$ cat config.mk
export PLATFORM = ihp-sg13g2
export DESIGN_NAME = if_fetch_queue
export DESIGN_NICKNAME = d
export VERILOG_FILES = /design/src/rtl/if_pkg.sv /design/src/rtl/fetch_fifo.sv /design/src/rtl/if_fetch_queue.sv
export SDC_FILE = /design/constraint.sdc
export NUM_CORES = 1
export LEC_CHECK = 0
export BUFFER_PORTS_ARGS = -buffer_cell sg13g2_buf_2
export CAP_MARGIN = 25
export CORE_MARGIN = 20
export CORE_UTILIZATION = 45
export CTS_CLUSTER_SIZE = 5
export DETAILED_ROUTE_END_ITERATION = 16
export PLACE_DENSITY = 0.74
export SETUP_SLACK_MARGIN = 0.1
export SYNTH_ARGS = -nofsm -noshare
export SYNTH_HDL_FRONTEND = slang
export SYNTH_SLANG_ARGS = --single-unit
$ cat constraint.sdc
create_clock -name clk -period 1.5 [get_ports clk]
set_input_delay 0.075 -clock clk [delete_from_list [all_inputs] [get_ports clk]]
set_output_delay 0.075 -clock clk [all_outputs]
set_load 0.01 [all_outputs]
$ cat src/rtl/if_pkg.sv
// Shared definitions for the instruction fetch front end: redirect select
// encodings and the default address/instruction widths.
package if_pkg;

  typedef enum logic [1:0] {
    PCSRC_SEQ = 2'b00,
    PCSRC_J   = 2'b01,
    PCSRC_I   = 2'b10,
    PCSRC_RET = 2'b11
  } pc_src_e;

  localparam int ADDR_W_DEF  = 16;
  localparam int INSTR_W_DEF = 16;

endpackage

$ cat src/rtl/fetch_fifo.sv
// Circular FIFO holding fetched {npc, instruction} records; flush empties it
// in one cycle and takes priority over push and pop.
module fetch_fifo #(
  parameter int WIDTH = 32,
  parameter int DEPTH = 4
) (
  input  logic                   clk,
  input  logic                   rst_n,
  input  logic                   flush,
  input  logic                   push,
  input  logic                   pop,
  input  logic [WIDTH-1:0]       push_data,
  output logic [WIDTH-1:0]       head_data,
  output logic [$clog2(DEPTH):0] count,
  output logic                   empty
);
  localparam int PW = $clog2(DEPTH);
  localparam int CW = PW + 1;
  localparam logic [CW-1:0] FULL_CNT = DEPTH[CW-1:0];

  logic [WIDTH-1:0] mem [DEPTH];
  logic [PW-1:0]    rptr;
  logic [PW-1:0]    wptr;
  logic             do_push;
  logic             do_pop;

  assign empty     = (count == '0);
  assign do_push   = push && (count != FULL_CNT);
  assign do_pop    = pop && !empty;
  assign head_data = mem[rptr];

  // Pointers wrap naturally because DEPTH is a power of two.
  always_ff @(posedge clk) begin
    if (!rst_n || flush) begin
      rptr  <= '0;
      wptr  <= '0;
      count <= '0;
    end else begin
      if (do_push) wptr <= wptr + 1'b1;
      if (do_pop)  rptr <= rptr + 1'b1;
      count <= count + {{(CW-1){1'b0}}, do_push} - {{(CW-1){1'b0}}, do_pop};
    end
  end

  always_ff @(posedge clk) begin
    if (rst_n && !flush && do_push) mem[wptr] <= push_data;
  end

endmodule

$ cat src/rtl/if_fetch_queue.sv
// Fetch front end: PC sequencing, redirect/kill handling with epoch-tagged
// in-flight responses, and a decoupling queue towards decode.
module if_fetch_queue
  import if_pkg::*;
#(
  parameter int                ADDR_W   = ADDR_W_DEF,
  parameter int                INSTR_W  = INSTR_W_DEF,
  parameter int                DEPTH    = 4,
  parameter logic [ADDR_W-1:0] RESET_PC = '0
) (
  input  logic                   clk,
  input  logic                   rst_n,
  input  logic [1:0]             pc_src,
  input  logic [ADDR_W-1:0]      j_target,
  input  logic [ADDR_W-1:0]      i_target,
  input  logic [ADDR_W-1:0]      ret_target,
  input  logic                   kill,
  output logic                   imem_req,
  output logic [ADDR_W-1:0]      imem_addr,
  input  logic [INSTR_W-1:0]     imem_rdata,
  output logic                   out_valid,
  input  logic                   out_ready,
  output logic [INSTR_W-1:0]     out_instr,
  output logic [ADDR_W-1:0]      out_npc,
  output logic [$clog2(DEPTH):0] out_count
);
  localparam int CW = $clog2(DEPTH) + 1;
  localparam int QW = ADDR_W + INSTR_W;
  localparam logic [CW:0] DEPTH_LIM = DEPTH[CW:0];

  pc_src_e           pc_sel;
  logic [ADDR_W-1:0] pc;
  logic [ADDR_W-1:0] target;
  logic              redirect;
  logic              flush;
  logic              epoch;
  logic              inflight_valid;
  logic              inflight_epoch;
  logic [ADDR_W-1:0] inflight_npc;
  logic [CW:0]       pending;
  logic              push;
  logic              pop;
  logic              empty;
  logic [QW-1:0]     head_data;
  logic [ADDR_W-1:0] head_npc;
  logic [INSTR_W-1:0] head_instr;
  logic [ADDR_W-1:0] last_npc;
  logic [INSTR_W-1:0] last_instr;

  assign pc_sel   = pc_src_e'(pc_src);
  assign redirect = (pc_sel != PCSRC_SEQ);
  assign flush    = redirect || kill;

  // Count the outstanding fetch so a response always has a free slot to land in.
  assign pending   = {1'b0, out_count} + {{CW{1'b0}}, inflight_valid};
  assign imem_req  = rst_n && !flush && (pending < DEPTH_LIM);
  assign imem_addr = pc;

  assign push = inflight_valid && (inflight_epoch == epoch) && !flush;
  assign pop  = out_valid && out_ready && !flush;

  always_comb begin
    target = pc;
    case (pc_sel)
      PCSRC_J:   target = j_target;
      PCSRC_I:   target = i_target;
      PCSRC_RET: target = ret_target;
      default:   target = pc;
    endcase
  end

  always_ff @(posedge clk) begin
    if (!rst_n) begin
      pc             <= RESET_PC;
      epoch          <= 1'b0;
      inflight_valid <= 1'b0;
      inflight_epoch <= 1'b0;
      inflight_npc   <= '0;
      last_npc       <= '0;
      last_instr     <= '0;
    end else begin
      if (redirect)      pc <= target;
      else if (imem_req) pc <= pc + 1'b1;
      if (flush) epoch <= ~epoch;
      inflight_valid <= imem_req;
      inflight_epoch <= epoch;
      inflight_npc   <= pc + 1'b1;
      // Remember the head so the outputs stay stable once the queue drains.
      if (!empty) begin
        last_npc   <= head_npc;
        last_instr <= head_instr;
      end
    end
  end

  fetch_fifo #(
    .WIDTH (QW),
    .DEPTH (DEPTH)
  ) u_fifo (
    .clk       (clk),
    .rst_n     (rst_n),
    .flush     (flush),
    .push      (push),
    .pop       (pop),
    .push_data ({inflight_npc, imem_rdata}),
    .head_data (head_data),
    .count     (out_count),
    .empty     (empty)
  );

  assign {head_npc, head_instr} = head_data;
  assign out_valid = !empty;
  assign out_instr = empty ? last_instr : head_instr;
  assign out_npc   = empty ? last_npc : head_npc;

endmodule

$ cat ihp-sg13g2_excerpts/config.mk
# From ihp-sg13g2/config.mk (excerpt)
# The design's config.mk overrides what is set with ?=.
export DONT_USE_CELLS += \
sg13g2_lgcp_1 \
sg13g2_sighold \
sg13g2_slgcp_1 \
sg13g2_dfrbp_2
export CORE_MARGIN ?= 17.5
export PLACE_DENSITY ?= 0.65
export MIN_ROUTING_LAYER    ?= Metal2
export MAX_ROUTING_LAYER    ?= Metal5
$ cat ihp-sg13g2_excerpts/tech.lef
# From ihp-sg13g2/lef/sg13g2_tech.lef (excerpt)
LAYER Metal2
  TYPE ROUTING ;
  DIRECTION VERTICAL ;
  PITCH 0.48 ;
  WIDTH 0.20 ;
END Metal2
LAYER Metal3
  TYPE ROUTING ;
  DIRECTION HORIZONTAL ;
  PITCH 0.42 ;
  WIDTH 0.20 ;
END Metal3
LAYER Metal4
  TYPE ROUTING ;
  DIRECTION VERTICAL ;
  PITCH 0.48 ;
  WIDTH 0.20 ;
END Metal4
LAYER Metal5
  TYPE ROUTING ;
  DIRECTION HORIZONTAL ;
  PITCH 0.42 ;
  WIDTH 0.20 ;
END Metal5
# From ihp-sg13g2/lef/sg13g2_stdcell.lef (excerpt)
SITE CoreSite
  CLASS CORE ;
  SIZE 0.48 BY 3.78 ;
END CoreSite
$ cat ihp-sg13g2_excerpts/setRC.tcl
# From ihp-sg13g2/setRC.tcl (excerpt)
# Resistance in kohm and capacitance in pF, per um of wire. Final timing uses extracted values instead.
set_layer_rc -layer Metal2 -resistance 2.53519E-03 -capacitance 1.69121E-04
set_layer_rc -layer Metal3 -resistance 1.54329E-03 -capacitance 1.82832E-04
set_layer_rc -layer Metal4 -resistance 6.31424E-04 -capacitance 1.66454E-04
set_layer_rc -layer Metal5 -resistance 6.84051E-04 -capacitance 8.57431E-05
set_wire_rc -signal -resistance 2.07259E-03 -capacitance 1.73072E-04
set_wire_rc -clock -resistance 2.48603E-03 -capacitance 1.44812E-04
$ cat ihp-sg13g2_excerpts/cells.lib
/* Parts of the Liberty data used for synthesis and timing (excerpt, values as in the source). It
   holds, for a selection of cell families, the type with the most instances after synthesis of the
   first run. Some cells of the worst setup path after layout of the first run are included. Some of
   that path's arcs have their delay table, with only the index points near the path's slews and
   loads. Where several tables fit an arc's edges, the slowest sets its delay; tables that set no
   delay on this path are left out. Further tables are examples, with their first few index points
   only. Other cells, attributes and tables are omitted. */
/* ihp-sg13g2/lib/sg13g2_stdcell_typ_1p20V_25C.lib */
library (sg13g2_stdcell_typ_1p20V_25C) {
  delay_model : table_lookup;
  capacitive_load_unit (1,pf);
  leakage_power_unit : "1pW";
  time_unit : "1ns";
  voltage_unit : "1V";
  input_threshold_pct_fall : 50;
  input_threshold_pct_rise : 50;
  nom_temperature : 25;
  nom_voltage : 1.2;
  output_threshold_pct_fall : 50;
  output_threshold_pct_rise : 50;
  slew_lower_threshold_pct_fall : 20;
  slew_lower_threshold_pct_rise : 20;
  slew_upper_threshold_pct_fall : 80;
  slew_upper_threshold_pct_rise : 80;
  operating_conditions (sg13g2_stdcell_typ_1p20V_25C) {
    process : 1;
    temperature : 25;
    voltage : 1.2;
  }
  power_lut_template (POWER_7x7ds1) {
    variable_1 : input_transition_time;
    variable_2 : total_output_net_capacitance;
  }
  lu_table_template (TIMING_DELAY_7x7ds1) {
    variable_1 : input_net_transition;
    variable_2 : total_output_net_capacitance;
  }
  power_lut_template (passive_POWER_7x1ds1) {
    variable_1 : input_transition_time;
  }
  cell (sg13g2_a221oi_1) {
    area : 14.5152;
    pin (Y) {
      direction : "output";
      function : "!((A1*A2)+(B1*B2)+C1)";
      max_capacitance : 0.3;
      timing () {
        related_pin : "B1";
        timing_sense : negative_unate;
        timing_type : combinational;
        when : "(A1 * !A2 * B2 * !C1)";
        cell_fall (TIMING_DELAY_7x7ds1) {
          index_1 ("0.0186, 0.0966, 0.174");
          index_2 ("0.001, 0.0234");
          values ( \
            "0.0456987, 0.140543", \
            "0.0772352, 0.182867", \
            "0.0973099, 0.22022" \
          );
        }
      }
    }
    pin (A1) {
      direction : "input";
      capacitance : 0.00296655;
    }
    pin (A2) {
      direction : "input";
      capacitance : 0.00300247;
    }
    pin (B1) {
      direction : "input";
      capacitance : 0.00292453;
    }
    pin (B2) {
      direction : "input";
      capacitance : 0.00302059;
    }
    pin (C1) {
      direction : "input";
      capacitance : 0.0028559;
    }
  }
  cell (sg13g2_and2_1) {
    area : 9.072;
    cell_leakage_power : 137.61;
    pin (X) {
      direction : "output";
      function : "(A*B)";
      max_capacitance : 0.3;
    }
    pin (A) {
      direction : "input";
      capacitance : 0.00254256;
    }
    pin (B) {
      direction : "input";
      capacitance : 0.00253612;
    }
  }
  cell (sg13g2_and4_1) {
    area : 14.5152;
    pin (X) {
      direction : "output";
      function : "(A*B*C*D)";
      max_capacitance : 0.3;
      timing () {
        related_pin : "D";
        timing_sense : positive_unate;
        timing_type : combinational;
        cell_rise (TIMING_DELAY_7x7ds1) {
          index_1 ("0.0966, 0.174");
          index_2 ("0.001, 0.0234, 0.039");
          values ( \
            "0.167619, 0.250848, 0.296248", \
            "0.188147, 0.272422, 0.317811" \
          );
        }
      }
    }
    pin (A) {
      direction : "input";
      capacitance : 0.00236977;
    }
    pin (B) {
      direction : "input";
      capacitance : 0.00249579;
    }
    pin (C) {
      direction : "input";
      capacitance : 0.00249119;
    }
    pin (D) {
      direction : "input";
      capacitance : 0.00249915;
    }
  }
  cell (sg13g2_buf_1) {
    area : 7.2576;
    cell_leakage_power : 110.317;
    pin (X) {
      direction : "output";
      function : "A";
      max_capacitance : 0.3;
      timing () {
        related_pin : "A";
        timing_sense : positive_unate;
        timing_type : combinational;
        cell_fall (TIMING_DELAY_7x7ds1) {
          index_1 ("0.0186, 0.0966, 0.174, 0.3294");
          index_2 ("0.001, 0.0234, 0.039");
          values ( \
            "0.0526983, 0.107891, 0.142774", \
            "0.0854813, 0.142136, 0.177085", \
            "0.105421, 0.163464, 0.198522", \
            "0.132725, 0.194589, 0.229552" \
          );
        }
      }
    }
    pin (A) {
      direction : "input";
      capacitance : 0.00226339;
    }
  }
  cell (sg13g2_dfrbpq_1) {
    area : 48.9888;
    cell_leakage_power : 510.516;
    pin (Q) {
      direction : "output";
      function : "IQ";
      max_capacitance : 0.3;
      timing () {
        related_pin : "CLK";
        timing_sense : non_unate;
        timing_type : rising_edge;
        cell_rise (TIMING_DELAY_7x7ds1) {
          index_1 ("0.0186, 0.0966");
          index_2 ("0.0234, 0.039");
          values ( \
            "0.221556, 0.264872", \
            "0.259702, 0.303134" \
          );
        }
      }
    }
    pin (CLK) {
      direction : "input";
      capacitance : 0.00276968;
      internal_power () {
        rise_power (passive_POWER_7x1ds1) {
          index_1 ("0.0186, 0.0966, 0.174");
          values ( \
            "0.0110468, 0.0106605, 0.0106869" \
          );
        }
      }
    }
    pin (D) {
      direction : "input";
      capacitance : 0.00141962;
    }
    pin (RESET_B) {
      direction : "input";
      capacitance : 0.00508666;
    }
    ff (IQ,IQN) {
      clear : "RESET_B'";
      clocked_on : "CLK";
      next_state : "D";
    }
  }
  cell (sg13g2_mux2_1) {
    area : 18.144;
    cell_leakage_power : 246.339;
    pin (X) {
      direction : "output";
      function : "(!S*A0)+(S*A1)";
      max_capacitance : 0.3;
      internal_power () {
        related_pin : "S";
        rise_power (POWER_7x7ds1) {
          index_1 ("0.0186, 0.0966");
          index_2 ("0.001, 0.0234");
          values ( \
            "0.00907677, 0.00945737", \
            "0.00898543, 0.00934673" \
          );
        }
      }
    }
    pin (A0) {
      direction : "input";
      capacitance : 0.00278055;
    }
    pin (A1) {
      direction : "input";
      capacitance : 0.00288461;
    }
    pin (S) {
      direction : "input";
      capacitance : 0.00505031;
    }
  }
  cell (sg13g2_nand4_1) {
    area : 10.8864;
    pin (Y) {
      direction : "output";
      function : "!(A*B*C*D)";
      max_capacitance : 0.3;
      timing () {
        related_pin : "D";
        timing_sense : negative_unate;
        timing_type : combinational;
        cell_fall (TIMING_DELAY_7x7ds1) {
          index_1 ("0.0186, 0.0966");
          index_2 ("0.001, 0.0234");
          values ( \
            "0.0829563, 0.26089", \
            "0.108794, 0.289985" \
          );
        }
      }
    }
    pin (A) {
      direction : "input";
      capacitance : 0.00287103;
    }
    pin (B) {
      direction : "input";
      capacitance : 0.00301034;
    }
    pin (C) {
      direction : "input";
      capacitance : 0.00302907;
    }
    pin (D) {
      direction : "input";
      capacitance : 0.00299934;
    }
  }
  cell (sg13g2_nor2_1) {
    area : 7.2576;
    cell_leakage_power : 82.9235;
    pin (Y) {
      direction : "output";
      function : "!(A+B)";
      max_capacitance : 0.3;
    }
    pin (A) {
      direction : "input";
      capacitance : 0.00304068;
    }
    pin (B) {
      direction : "input";
      capacitance : 0.00291906;
    }
  }
  cell (sg13g2_nor4_1) {
    area : 10.8864;
    pin (Y) {
      direction : "output";
      function : "!(A+B+C+D)";
      max_capacitance : 0.3;
      timing () {
        related_pin : "C";
        timing_sense : negative_unate;
        timing_type : combinational;
        cell_rise (TIMING_DELAY_7x7ds1) {
          index_1 ("0.0186, 0.0966");
          index_2 ("0.001, 0.0234");
          values ( \
            "0.0976314, 0.364548", \
            "0.121566, 0.390387" \
          );
        }
      }
    }
    pin (A) {
      direction : "input";
      capacitance : 0.00298675;
    }
    pin (B) {
      direction : "input";
      capacitance : 0.003003;
    }
    pin (C) {
      direction : "input";
      capacitance : 0.00297233;
    }
    pin (D) {
      direction : "input";
      capacitance : 0.00283259;
    }
  }
}
# Word level (Yosys, flattened, before mapping)
# Memory sizes are Yosys's and may differ from the RTL's. A register that Yosys moved wholly into a read port is not among the register bits.
# Index checks and enable logic that the tools add are counted.
# totals
reg_bits	74
mem_bits_rw	128
in_bits	70
out_inout_bits	53
mem_count	1
# mem_list
name	words	width	read_ports	rd_ports_with_merged_regs	wr	line_no	text
u_fifo.mem	4	32	1	1	1	fetch_fifo.sv:21	logic [WIDTH-1:0] mem [DEPTH];
# op_classes
addsub	6
n_lt_le_gt_ge	1
eq_ne	6
muxes	9
bitwise_logic	1
reduce_logical	18
# ops
op	count
2-to-1 mux 16 bit	4
one-hot mux 16 bit (3 select lines)	1
adder 16 x 1 -> 16 bit, second input constant	1
logical AND 1 bit	9
adder 2 x 1 -> 2 bit, second input constant	2
adder 3 x 1 -> 4 bit	1
== test 2 bit, second input constant	2
< comparator 4 x 3 -> 1 bit, second input constant	1
2-to-1 mux 2 bit	2
inequality test 4 x 1 -> 1 bit, second input constant	1
nonzero test 2 bit	2
adder 3 x 1 -> 3 bit	1
zero test 1 bit	3
zero test 3 bit	1
inequality test 3 bit, second input constant	1
subtractor 3 x 1 -> 3 bit	1
== test 2 x 1 -> 1 bit, second input constant	1
logical OR 1 bit	2
2-to-1 mux 1 bit	2
AND reduction 2 bit	1
== test 1 bit	1
NOT 1 bit	1

# Logic depth before layout (Yosys ltp)
# Gate-level depths: netlist of the first run.
# depth
word_depth	8
depth_mapped	10

# Hierarchy
# A second synthesis of the first run with hierarchy kept.
# unflattened
hier_cells	718
hier_area_um2	17798.7
# by_module_without_submodules
mod	instances	cells_per_inst	area_per_inst_um2	seq_area_each_um2
fetch_fifo	1	374	11345.4	6711.5
if_fetch_queue	1	344	6453.3	3282.2

# Worst setup path after synthesis of the first run
# OpenSTA, ideal clock, no wires.
# synth_timing
kind	input -> register
startpoint	input port pc_src[0]
endpoint	memory u_fifo.mem[1][16]
arrival_time_ns	1.272
required_time_ns	1.378
path_slack_ns	0.106
cell_stages	9
cell_sequence	buf_16 -> nor3_2 -> and2_1 -> buf_8 -> nand2_2 -> buf_8 -> nor4_2 -> buf_8 -> mux2_1
# synth_between
elab_chain_cells	8
word_cells_on_any_way	9
cone_classes	2 x mux; 7 x reduce/logical
# synth_lines
item	line_no	text
from (decl)	if_fetch_queue.sv:13	input logic [1:0] pc_src,
nonzero test 2 bit *	if_fetch_queue.sv:51	assign redirect = (pc_sel != PCSRC_SEQ);
logical OR 1 bit *	if_fetch_queue.sv:52	assign flush = redirect || kill;
zero test 1 bit *	fetch_fifo.sv:46, if_fetch_queue.sv:59	
logical AND 1 bit	if_fetch_queue.sv:59	assign push = inflight_valid && (inflight_epoch == epoch) && !flush;
logical AND 1 bit	fetch_fifo.sv:28	assign do_push = push && (count != FULL_CNT);
logical AND 1 bit *	fetch_fifo.sv:46	if (rst_n && !flush && do_push) mem[wptr] <= push_data;
2-to-1 mux 1 bit *	fetch_fifo.sv:46	
2-to-1 mux 1 bit (implied by the code) *	fetch_fifo.sv:46	
to (decl)	fetch_fifo.sv:21	
# Every way passes the cells marked *; elsewhere a longest branch is shown, timed or not.

# Worst setup path after layout of the first run
# layout_timing
startpoint	register pc[3], in the netlist imem_addr[3]
endpoint	register pc[10], in the netlist imem_addr[10]
# layout_between
elab_chain_cells	3
# layout_lines
item	line_no	text
from (decl)	if_fetch_queue.sv:32	logic [ADDR_W-1:0] pc;
from (signal assigned)	if_fetch_queue.sv:82	if (redirect) pc <= target;
from (signal assigned)	if_fetch_queue.sv:83	else if (imem_req) pc <= pc + 1'b1;
adder 16 x 1 -> 16 bit	if_fetch_queue.sv:83	
2-to-1 mux 16 bit	if_fetch_queue.sv:83	
2-to-1 mux 16 bit	if_fetch_queue.sv:82	
# No other way between the ends. The select of a mux whose other input is x is not followed.
# A chain may end at the register's enable or synchronous reset.

# The excerpt's cells in the synthesized netlist of the first run
# synth_cells_by_type
cell	count	area_um2
dfrbpq_1	204	9993.7
mux2_1	172	3120.8
and2_1	41	372.0
buf_1	38	275.8
nor2_1	33	239.5
a221oi_1	8	116.1
nand4_1	8	87.1
nor4_1	4	43.5
and4_1	3	43.5
types not in the excerpt (27)	201	3176.5
total	712	17468.5

# Cell delays on the worst setup path of the routed design of the first run
# Extracted parasitics: loads include the wires, and delays are computed at the effective capacitance, not at the whole load.
# layout_launch
kind	register -> register
launch_clock_arrival_ns	0.3115
# layout_path_arcs
cell	arc	edges	input_wire_delay_ns	input_transition_ns	fanout	output_load_pF	arc_delay_ns
dfrbpq_1	CLK -> Q	rise -> rise	0.0000	0.0228	6	0.0273	0.2344
and4_1	D -> X	rise -> rise	0.0003	0.1167	2	0.0119	0.2134
nand4_1	D -> Y	rise -> fall	0.0002	0.0712	4	0.0169	0.2280
buf_1	A -> X	fall -> fall	0.0003	0.2196	2	0.0078	0.1314
buf_1	A -> X	fall -> fall	0.0001	0.0392	3	0.0165	0.0998
nor4_1	C -> Y	fall -> rise	0.0002	0.0596	1	0.0035	0.1397
nand2b_1	A_N -> Y	rise -> rise	0.0000	0.1237	1	0.0047	0.1038
a221oi_1	B1 -> Y	rise -> fall	0.0000	0.0423	1	0.0024	0.0613
# layout_capture
arrival_time_ns	1.5244
required_time_ns	1.6856
path_slack_ns	0.1612

==> metrics, run 1 <==
WL final=31800 µm; final instance area=23000 µm²; Sw Share=15.2%; Core Util, Final=60.8%; via count of the first global-routing pass=6816; worst r2r src=imem_addr[3]; count of pins over their slew limit=0; fmax=0.747 GHz; type of the worst setup path=reg -> reg; # port buffers=122; multi-input logic area=6750 µm²; CP max FO=6; clock power share=46.7%; post-synthesis average cell area=24.5 µm²; Post-Layout Cell Count=1143; GRT Overall Usage=7.46%; Synth area leader=dfrbpq_1; Max clock buf depth=3; Synth Register Bits=204; drt first pass iters=4; first-pass GRT wire length=48300 µm; core area=37900 µm²; Pleak=1110 nW; most frequent cell after synthesis=dfrbpq_1; tap cells=0; mapped cell area=17500 µm²; number of vias per cell=5.55; WL per Instance=27.8 µm; Die Y=237 µm; area grow syn2layout=31.9%; cts bufs inserted=50; Starting Density=46.0%; Seq pwr share=50.2%; Area contributors post-synth=dfrbpq_1, mux2_1, mux4_1, and2_1, buf_1; largest net degree at the start of global routing=9; setup ws final=0.161 ns; Least-Margin Pin Slew=0.220 ns; top-area cell type share of the netlist area=57.2%; Setup WS pre-CTS=0.106 ns; Fill cells=1817; Gate power share=3.1%; die area=56200 µm²; switching power=2.28 mW; period utilisation layout=89.3%; min-delay src=j_target[8]; DR vias=6342; register area share after synthesis=57.2%; endpoints failing setup=0; CTS sink count=204; hpwl dp=23700 µm; die width=237 µm; H-tree Lvls=3; Crit. Startpoint=imem_addr[3]; CTS tree=built; I/O Pins=123; MaxCap Viol Count=0; Post-synth top cells=dfrbpq_1, mux2_1, and2_1, buf_1, mux4_1; Antenna Nets Post-Route=0; Peak VDD IR=0.0120 V; count of cell types in the netlist=36; internal power=12.8 mW; ANT cells=0; hold slack=0.0300 ns; gr ovfl total=0; WP data arrival=1.52 ns; required time of the critical path=1.69 ns; pwr/cell area=653 nW/µm²; nets=1207; CP startpoint kind=flop; final hold vios=0; Total Power=15.1 mW; ys flop type=dfrbpq_1; CTS root buffer=buf_8; status=completed; GPL Wtd Cong=0.491; min cycle time layout=1.34 ns; Setup crit end kind=flop; clock slew at reported path FFs=0.02 ns; # DRC=0; HP Class=in -> reg; Post-Syn Instances=712; First DRT Iteration DRCs=251; Rel. slew slack=91.2%; RSZ-0062 raised after global routing=true; synth warn=1; fraction of layout cells with a size suffix above 1=20.6%; max-fanout violation count=0; Final Skew=0.00908 ns; initial antenna violation count=0; Worst-Skew Late Latency=0.31 ns; Reg area=10000 µm²; # rows=51; placed inst area=20100 µm²; Placed Cells=1056; setup TNS=0 ns
==> layout make-up <==
type / count / area share, %
Clock inverter: 1 / 0.0236
Multi-Input combinational cell: 434 / 29.3
Timing Repair Buffer: 226 / 10.1
Clock buffer: 57 / 10.4
Tie cell: 204 / 6.42
Inverter: 17 / 0.401
Sequential cell: 204 / 43.4
==> power groups by stage <==
stage | clock [mW] | combinational (mW) | sequential (mW)
4_1_cts | 7.07 | 0.460 | 7.55
3_5_place_dp | 0 | 0.424 | 7.60
6_report | 7.03 | 0.473 | 7.55
5_1_grt | 7.29 | 0.522 | 7.56
3_3_place_gp | 0 | 0.420 | 7.60
2_1_floorplan | 0 | 0.265 | 7.59
==> metal layers <==
metal	global-route usage (%)	share of wire [%]	up-vias	wire length (µm)
Metal4	0	1.7	0	550
Metal2	18.9	56	2844	17800
Metal3	11.7	42	91	13400
Metal1	-	-	3407	-
Metal5	0	0	-	0
==> path summary, 6_finish.rpt <==
path | to | slack, ns | cells past startpoint
worst max register to register | imem_addr[10] | 0.16 | 7
worst min-delay path | imem_addr[8] | 0.03 | 3
worst max-delay path | imem_addr[10] | 0.16 | 7
worst min register to register | imem_addr[4] | 0.30 | 2
==> worst max-delay path: stages (launching register included) <==
cell,delay [ns]
dfrbpq_1,0.23
and4_1,0.21
nand4_1,0.23
buf_1,0.13
buf_1,0.10
nor4_1,0.14
nand2b_1,0.10
a221oi_1,0.06
==> cells by family (layout without fill, tap and decap cells) <==
kind of cell | Yosys count | after routing | share of synthesized area [%]
AOI/OAI and AO/OA | 65 | 65 | 3.84
xor gates and xnor gates | 24 | 24 | 1.99
buffers and inverters | 73 | 301 | 4.17
DFF | 204 | 204 | 57.2
muxes | 206 | 206 | 25.3
other | 1 | 204 | 0.0415
and+or+nand+nor | 139 | 139 | 7.47
==> repair_timing <==
action | 4_1_cts | 5_1_grt
endpoints found under the setup margin | 30 | 123
setup buffers | 0 | 9
hold buffers | 19 | 1
endpoints found under the hold margin | 66 | 1
pin swaps | 1 | 5
cloned | 0 | 0
gates resized for setup | 10 | 20
==> cells in the final DEF (no fill, tap or decap), drive strengths merged, types with 5 or more instances in the layout <==
cell type	count
nand2	11
tiehi	204
nand4	8
nand2b	5
inv	18
and2	41
a21oi	16
and3	5
mux2	172
a221oi	8
xnor2	16
buf	263
nor2b	6
o21ai	25
a22oi	14
mux4	34
xor2	8
dlygate4sd3	20
nor4	7
dfrbpq	204
nand3	11
nor2	33
==> flip-flops by register name, summed over array words and instances, names as in the netlist, 2 cells and up, named ones only <==
| register | count |
|---|---|
| u_fifo.mem | 128 |
| last_instr | 16 |
| u_fifo.rptr | 2 |
| last_npc | 16 |
| imem_addr | 16 |
| inflight_npc | 16 |
| u_fifo.count | 3 |
| u_fifo.wptr | 2 |
No activity file was read; power rests on OpenSTA's default activity.
==> run 2: changes to the inputs <==
- CORE_UTILIZATION: 45 -> 24
- PLACE_DENSITY: 0.74 -> 0.48
- REMOVE_ABC_BUFFERS: unset -> 1
==> metrics, run 2 (synthesis gave the netlist of run 1 again) <==
Starting Density=24.5%; multi-input logic area=6750 µm²; Fill cells=4512; first-pass GRT wire length=54500 µm; Sw Share=15.5%; r2r worst-path depth=6; fraction of layout cells with a size suffix above 1=20.8%; Rel. slew slack=87.4%; Reg area=10000 µm²; Max clock buf depth=3; Die Y=310 µm; Critical Path, Cell by Cell=and4_1, buf_1, nand4_1, o21ai_1, nand3_1, o21ai_1; nets=1230; WHS Endpoint=imem_addr[9]; First DRT Iteration DRCs=180; pwr/cell area=641 nW/µm²; cts bufs inserted=50; initial antenna violation count=0; Final Skew=0.00938 ns; WL per Instance=31.3 µm; hpwl dp=28100 µm; most common cell after layout, fill and taps aside=tiehi; R2R setup slack=0.18 ns; internal power=12.8 mW; largest net degree at the start of global routing=9; core area=71300 µm²; MaxCap Viol Count=0; max reg flops=128; gr ovfl total=0; via count of the first global-routing pass=7142; hold path depth=3; status=completed; setup TNS=0 ns; DR vias=6415; CTS tree=built; ANT cells=0; CTS sink count=204; GRT Overall Usage=4.97%; HP Class=in -> reg; Antenna Nets Post-Route=0; min-delay src=ret_target[9]; Reg with most FFs=u_fifo.mem; fmax=0.755 GHz; Pleak=3150 nW; Least-Margin Pin Slew=0.316 ns; # rows=70; Peak VDD IR=0.0106 V; WL final=36600 µm; max-fanout violation count=0; most used cell, CP=o21ai_1; endpoints failing setup=0; final hold vios=0; clock power share=46.9%; I/O Pins=123; area grow syn2layout=34.9%; tap cells=0; count of pins over their slew limit=0; number of vias per cell=5.50; WP data arrival=1.50 ns; required time of the critical path=1.68 ns; CTS root buffer=buf_8; Worst-Skew Late Latency=0.31 ns; CP startpoint kind=flop; RSZ-0062 raised after global routing=true; type of the worst setup path=reg -> reg; min cycle time layout=1.32 ns; die width=310 µm; die area=96000 µm²; GPL Wtd Cong=0.542; worst r2r src=imem_addr[1]; # port buffers=122; drt first pass iters=4; switching power=2.34 mW; clock slew at reported path FFs=0.02 ns; Setup crit end kind=flop; worst reg2reg endpoint=imem_addr[15]; CP max FO=7; most frequent cells in the layout=tiehi, dfrbpq_1, mux2_1; # DRC=0; worst stage delay on the critical path=0.31 ns; Gate power share=3.2%; Core Util, Final=33.1%; CP max stage cell=nand4_1; Seq pwr share=49.9%; H-tree Lvls=3; period utilisation layout=88.3%
-- run 2: cell count changes in the layout (fill, tap and decap cells not counted), sizes merged --
cell | before | now
buf | 263 | 287
dlygate4sd3 | 20 | 19
-- run 2: cell type report --
class / count / area share (%)
clock inverters: 1 / 0.0231
flip-flops and latches: 204 / 42.4
tie cells: 204 / 6.28
clock buffers: 57 / 10.1
repair buffers: 249 / 12.1
inverters: 17 / 0.393
multi-input cells: 434 / 28.6
-- run 2: metrics by stage --
stage / power, mW / setup slack (ns) / hold WS, ns / area [µm²] / instances
after floorplan: 7.82 / -0.605 / 0.155 / 18300 / 859
final: 15.1 / 0.175 / 0.0588 / 23600 / 1166
after detailed placement: 8.05 / 0.137 / 0.289 / 20400 / 1071
after global routing: 15.5 / 0.0799 / 0.0471 / 23600 / 1166
after global placement: 8.05 / 0.116 / 0.290 / 20400 / 1071
after CTS: 15.2 / 0.108 / 0.0490 / 23300 / 1154
-- run 2: how the worst max path moves through the flow --
stage / from / to / slack (ns) / cells past startpoint
floorplan: u_fifo.count[0] / u_fifo.mem[1][0] / -0.60 / 5
global placement: pc_src[0] / u_fifo.mem[2][3] / 0.12 / 8
detailed placement: pc_src[0] / imem_addr[2] / 0.14 / 8
CTS: flop / out_npc[10] / 0.11 / 6
global route: epoch / u_fifo.mem[1][30] / 0.08 / 7
finish: imem_addr[1] / imem_addr[15] / 0.18 / 6
-- run 2: timing repair --
action | 4_1_cts | 5_1_grt
setup endpoints to repair | 32 | 54
endpoints found under the hold margin | 67 | 0
hold buffers | 19 | 0
setup buffers | 6 | 12
cloned | 0 | 0
resized for setup | 18 | 22
pin swaps | 1 | 1
-- run 2: power groups by stage --
stage,combinational [mW],sequential (mW),clock (mW)
2_1_floorplan,0.225,7.60,0
5_1_grt,0.541,7.55,7.41
3_5_place_dp,0.447,7.60,0
4_1_cts,0.482,7.55,7.17
3_3_place_gp,0.444,7.60,0
6_report,0.479,7.55,7.09
-- run 2: worst max-delay path, delay by kind of cell, from the launching register on --
| kind | cells | cell delay, ns |
|---|---|---|
| simple gates | 3 | 0.61 |
| compound gates | 2 | 0.22 |
| flops | 1 | 0.18 |
| buf+inv | 1 | 0.17 |
-- run 2: layer usage --
layer / up-vias / GRT usage (%) / routed length [µm]
Metal5: - / 0 / 0
Metal4: 0 / 0 / 314
Metal3: 60 / 8.76 / 17500
Metal2: 2897 / 11.3 / 18700
Metal1: 3458 / - / -
==> run 3: changes to the inputs <==
- ABC_AREA: unset -> 1
==> metrics, run 3 <==
status=completed; gr ovfl total=0; setup ws final=0.0193 ns; mux share of post-synthesis cell area=0%; CP max stage cell=dfrbpq_1; # port buffers=122; first-pass GRT wire length=59400 µm; Synth Register Bits=204; H-tree Lvls=3; RSZ-0062 raised after global routing=true; Fill cells=4652; Starting Density=24.5%; type of the worst setup path=reg -> reg; max reg flops=128; endpoints failing setup=0; most used cell, CP=nor3_2; Synth area leader=dfrbpq_1; Least-Margin Pin Slew=0.222 ns; ANT cells=0; nets=1693; WP data arrival=1.66 ns; most common cell after layout, fill and taps aside=o21ai_1; CTS root buffer=buf_8; synth warn=1; HP Class=in -> reg; top-area cell type share of the netlist area=57.5%; WL final=39100 µm; mapped cell area=17400 µm²; area grow syn2layout=44.4%; Total Power=15.1 mW; ys flop type=dfrbpq_1; min cycle time layout=1.48 ns; period utilisation layout=98.7%; largest family of logic cells by synthesized area=simple AND/OR/NAND/NOR gates; Post-Syn Instances=1114; Metal4 WL post-DR=105 µm; CP startpoint kind=flop; wl on Metal2=20100 µm; initial antenna violation count=0; max-fanout violation count=0; Placed Cells=1520; number of vias per cell=5.19; worst stage delay on the critical path=0.18 ns; highest metal used=Metal5; Crit. Startpoint=imem_addr[1]; fraction of layout cells with a size suffix above 1=23.1%; Max clock buf depth=3; I/O Pins=123; cts bufs inserted=50; Antenna Nets Post-Route=0; WL per Instance=24.0 µm; xor/xnor share of the synthesized area=1.08%; CP Buf/Inv Count=2; hpwl dp=29500 µm; fmax=0.675 GHz; final hold vios=0; post-synthesis average cell area=15.6 µm²; clock slew at reported path FFs=0.02 ns; # rows=70; pwr/cell area=601 nW/µm²; Worst-Skew Late Latency=0.31 ns; Die Y=309 µm; GRT Overall Usage=5.32%; largest net degree at the start of global routing=9; Pleak=3020 nW; Metal3 wire length=18900 µm; core area=71100 µm²; register area share after synthesis=57.5%; count of pins over their slew limit=0; Rel. slew slack=91.1%; Compound-Gate Fraction of Synth Area=17.2%; tap cells=0; Largest delay share family, worst path=simple AND/OR/NAND/NOR gates; required time of the critical path=1.68 ns; # DRC=0; setup TNS=0 ns; First DRT Iteration DRCs=233; simple logic cell fraction of the synthesized area=18.2%; most frequent cell after synthesis=o21ai_1; Setup WS pre-CTS=-0.0731 ns; Peak VDD IR=0.00817 V; Reg with most FFs=u_fifo.mem; die area=95600 µm²; via count of the first global-routing pass=8998; GPL Wtd Cong=0.553; DR vias=8452; most frequent cells in the layout=o21ai_1, tiehi, dfrbpq_1; die width=309 µm; Post-synth top cells=o21ai_1, dfrbpq_1, nor2_1, nand2_1, inv_1; Final Skew=0.0131 ns; min-delay src=imem_rdata[2]; Post-Layout Cell Count=1629; Setup crit end kind=flop; worst r2r src=imem_addr[1]; Area contributors post-synth=dfrbpq_1, o21ai_1, nor2_1, nand2_1, a21oi_1; CTS sink count=204; drt first pass iters=4; count of cell types in the netlist=24; CTS tree=built; Critical Path, Cell by Cell=nand2_2, nor3_2, nand4_1, buf_2, nor3_2, nand4_1, buf_2, nor3_2, nand3_1, nand3_1, nand2_2, a21oi_2; MaxCap Viol Count=0; CP max FO=4
run 3: changes by cell type in the layout (fill, tap and decap cells not counted), sizes merged, moves of 74 or more:
cell   previous run  this run
buf             287       373
inv              18        92
o21ai            25       236
nand2            11       164
mux2            172         0
nor2             33       169
run 3: cell families (layout without fill, tap and decap cells):
family | after synthesis | count (layout)
XOR/XNOR | 13 | 13
buffers and inverters | 163 | 475
AND/OR/NAND/NOR | 412 | 412
flip-flops | 204 | 204
AO/OA/AOI/OAI | 321 | 321
other | 1 | 204
run 3: what timing repair did:
item,4_1_cts,5_1_grt
endpoints found under the hold margin,19,0
endpoints found under the setup margin,52,157
resized for setup,77,151
pin swaps,8,65
gates cloned,0,0
hold buffers,10,0
setup buffers,17,24
run 3: power by group:
group	switching [mW]	internal, mW
Combinational	0.294	0.186
Sequential	0.0408	7.51
Clock	2.02	5.05
Total	2.36	12.7
run 3: stage by stage:
step | hold slack (ns) | area [µm²] | utilization, %
after floorplan | 0.158 | 18300 | -
after global placement | 0.278 | 20800 | 29.3
after detailed placement | 0.281 | 20800 | 29.3
after CTS | 0.00228 | 23800 | 33.5
after global routing | 0.00178 | 25100 | 35.3
final | 0.0262 | 25100 | 35.3
run 3: worst min-delay path: stages:
cell and delay, ns:
buf_2 0.06, inv_1 0.09, o21ai_1 0.08
run 3: layer usage:
layer	track usage (%)	vias to the layer above
Metal5	0	-
Metal4	0	2
Metal3	9.58	37
Metal2	11.9	3741
Metal1	-	4672
run 3: final timing paths:
kind,to,slack [ns],cells after the start
max,imem_addr[15],0.02,12
max reg2reg,imem_addr[15],0.02,12
min reg2reg,u_fifo.mem[0][28],0.28,2
min,u_fifo.mem[1][2],0.03,3
run 3: cell type report:
class                           count  area (µm²)  area share (%)
Tie cell                          204        1480            5.90
Inverter                           91         510            2.03
Multi-Input combinational cell    746        6760            26.9
Timing Repair Buffer              326        3970            15.8
Sequential cell                   204       10000            39.8
Clock inverter                      1        5.44          0.0217
Clock buffer                       57        2390            9.51
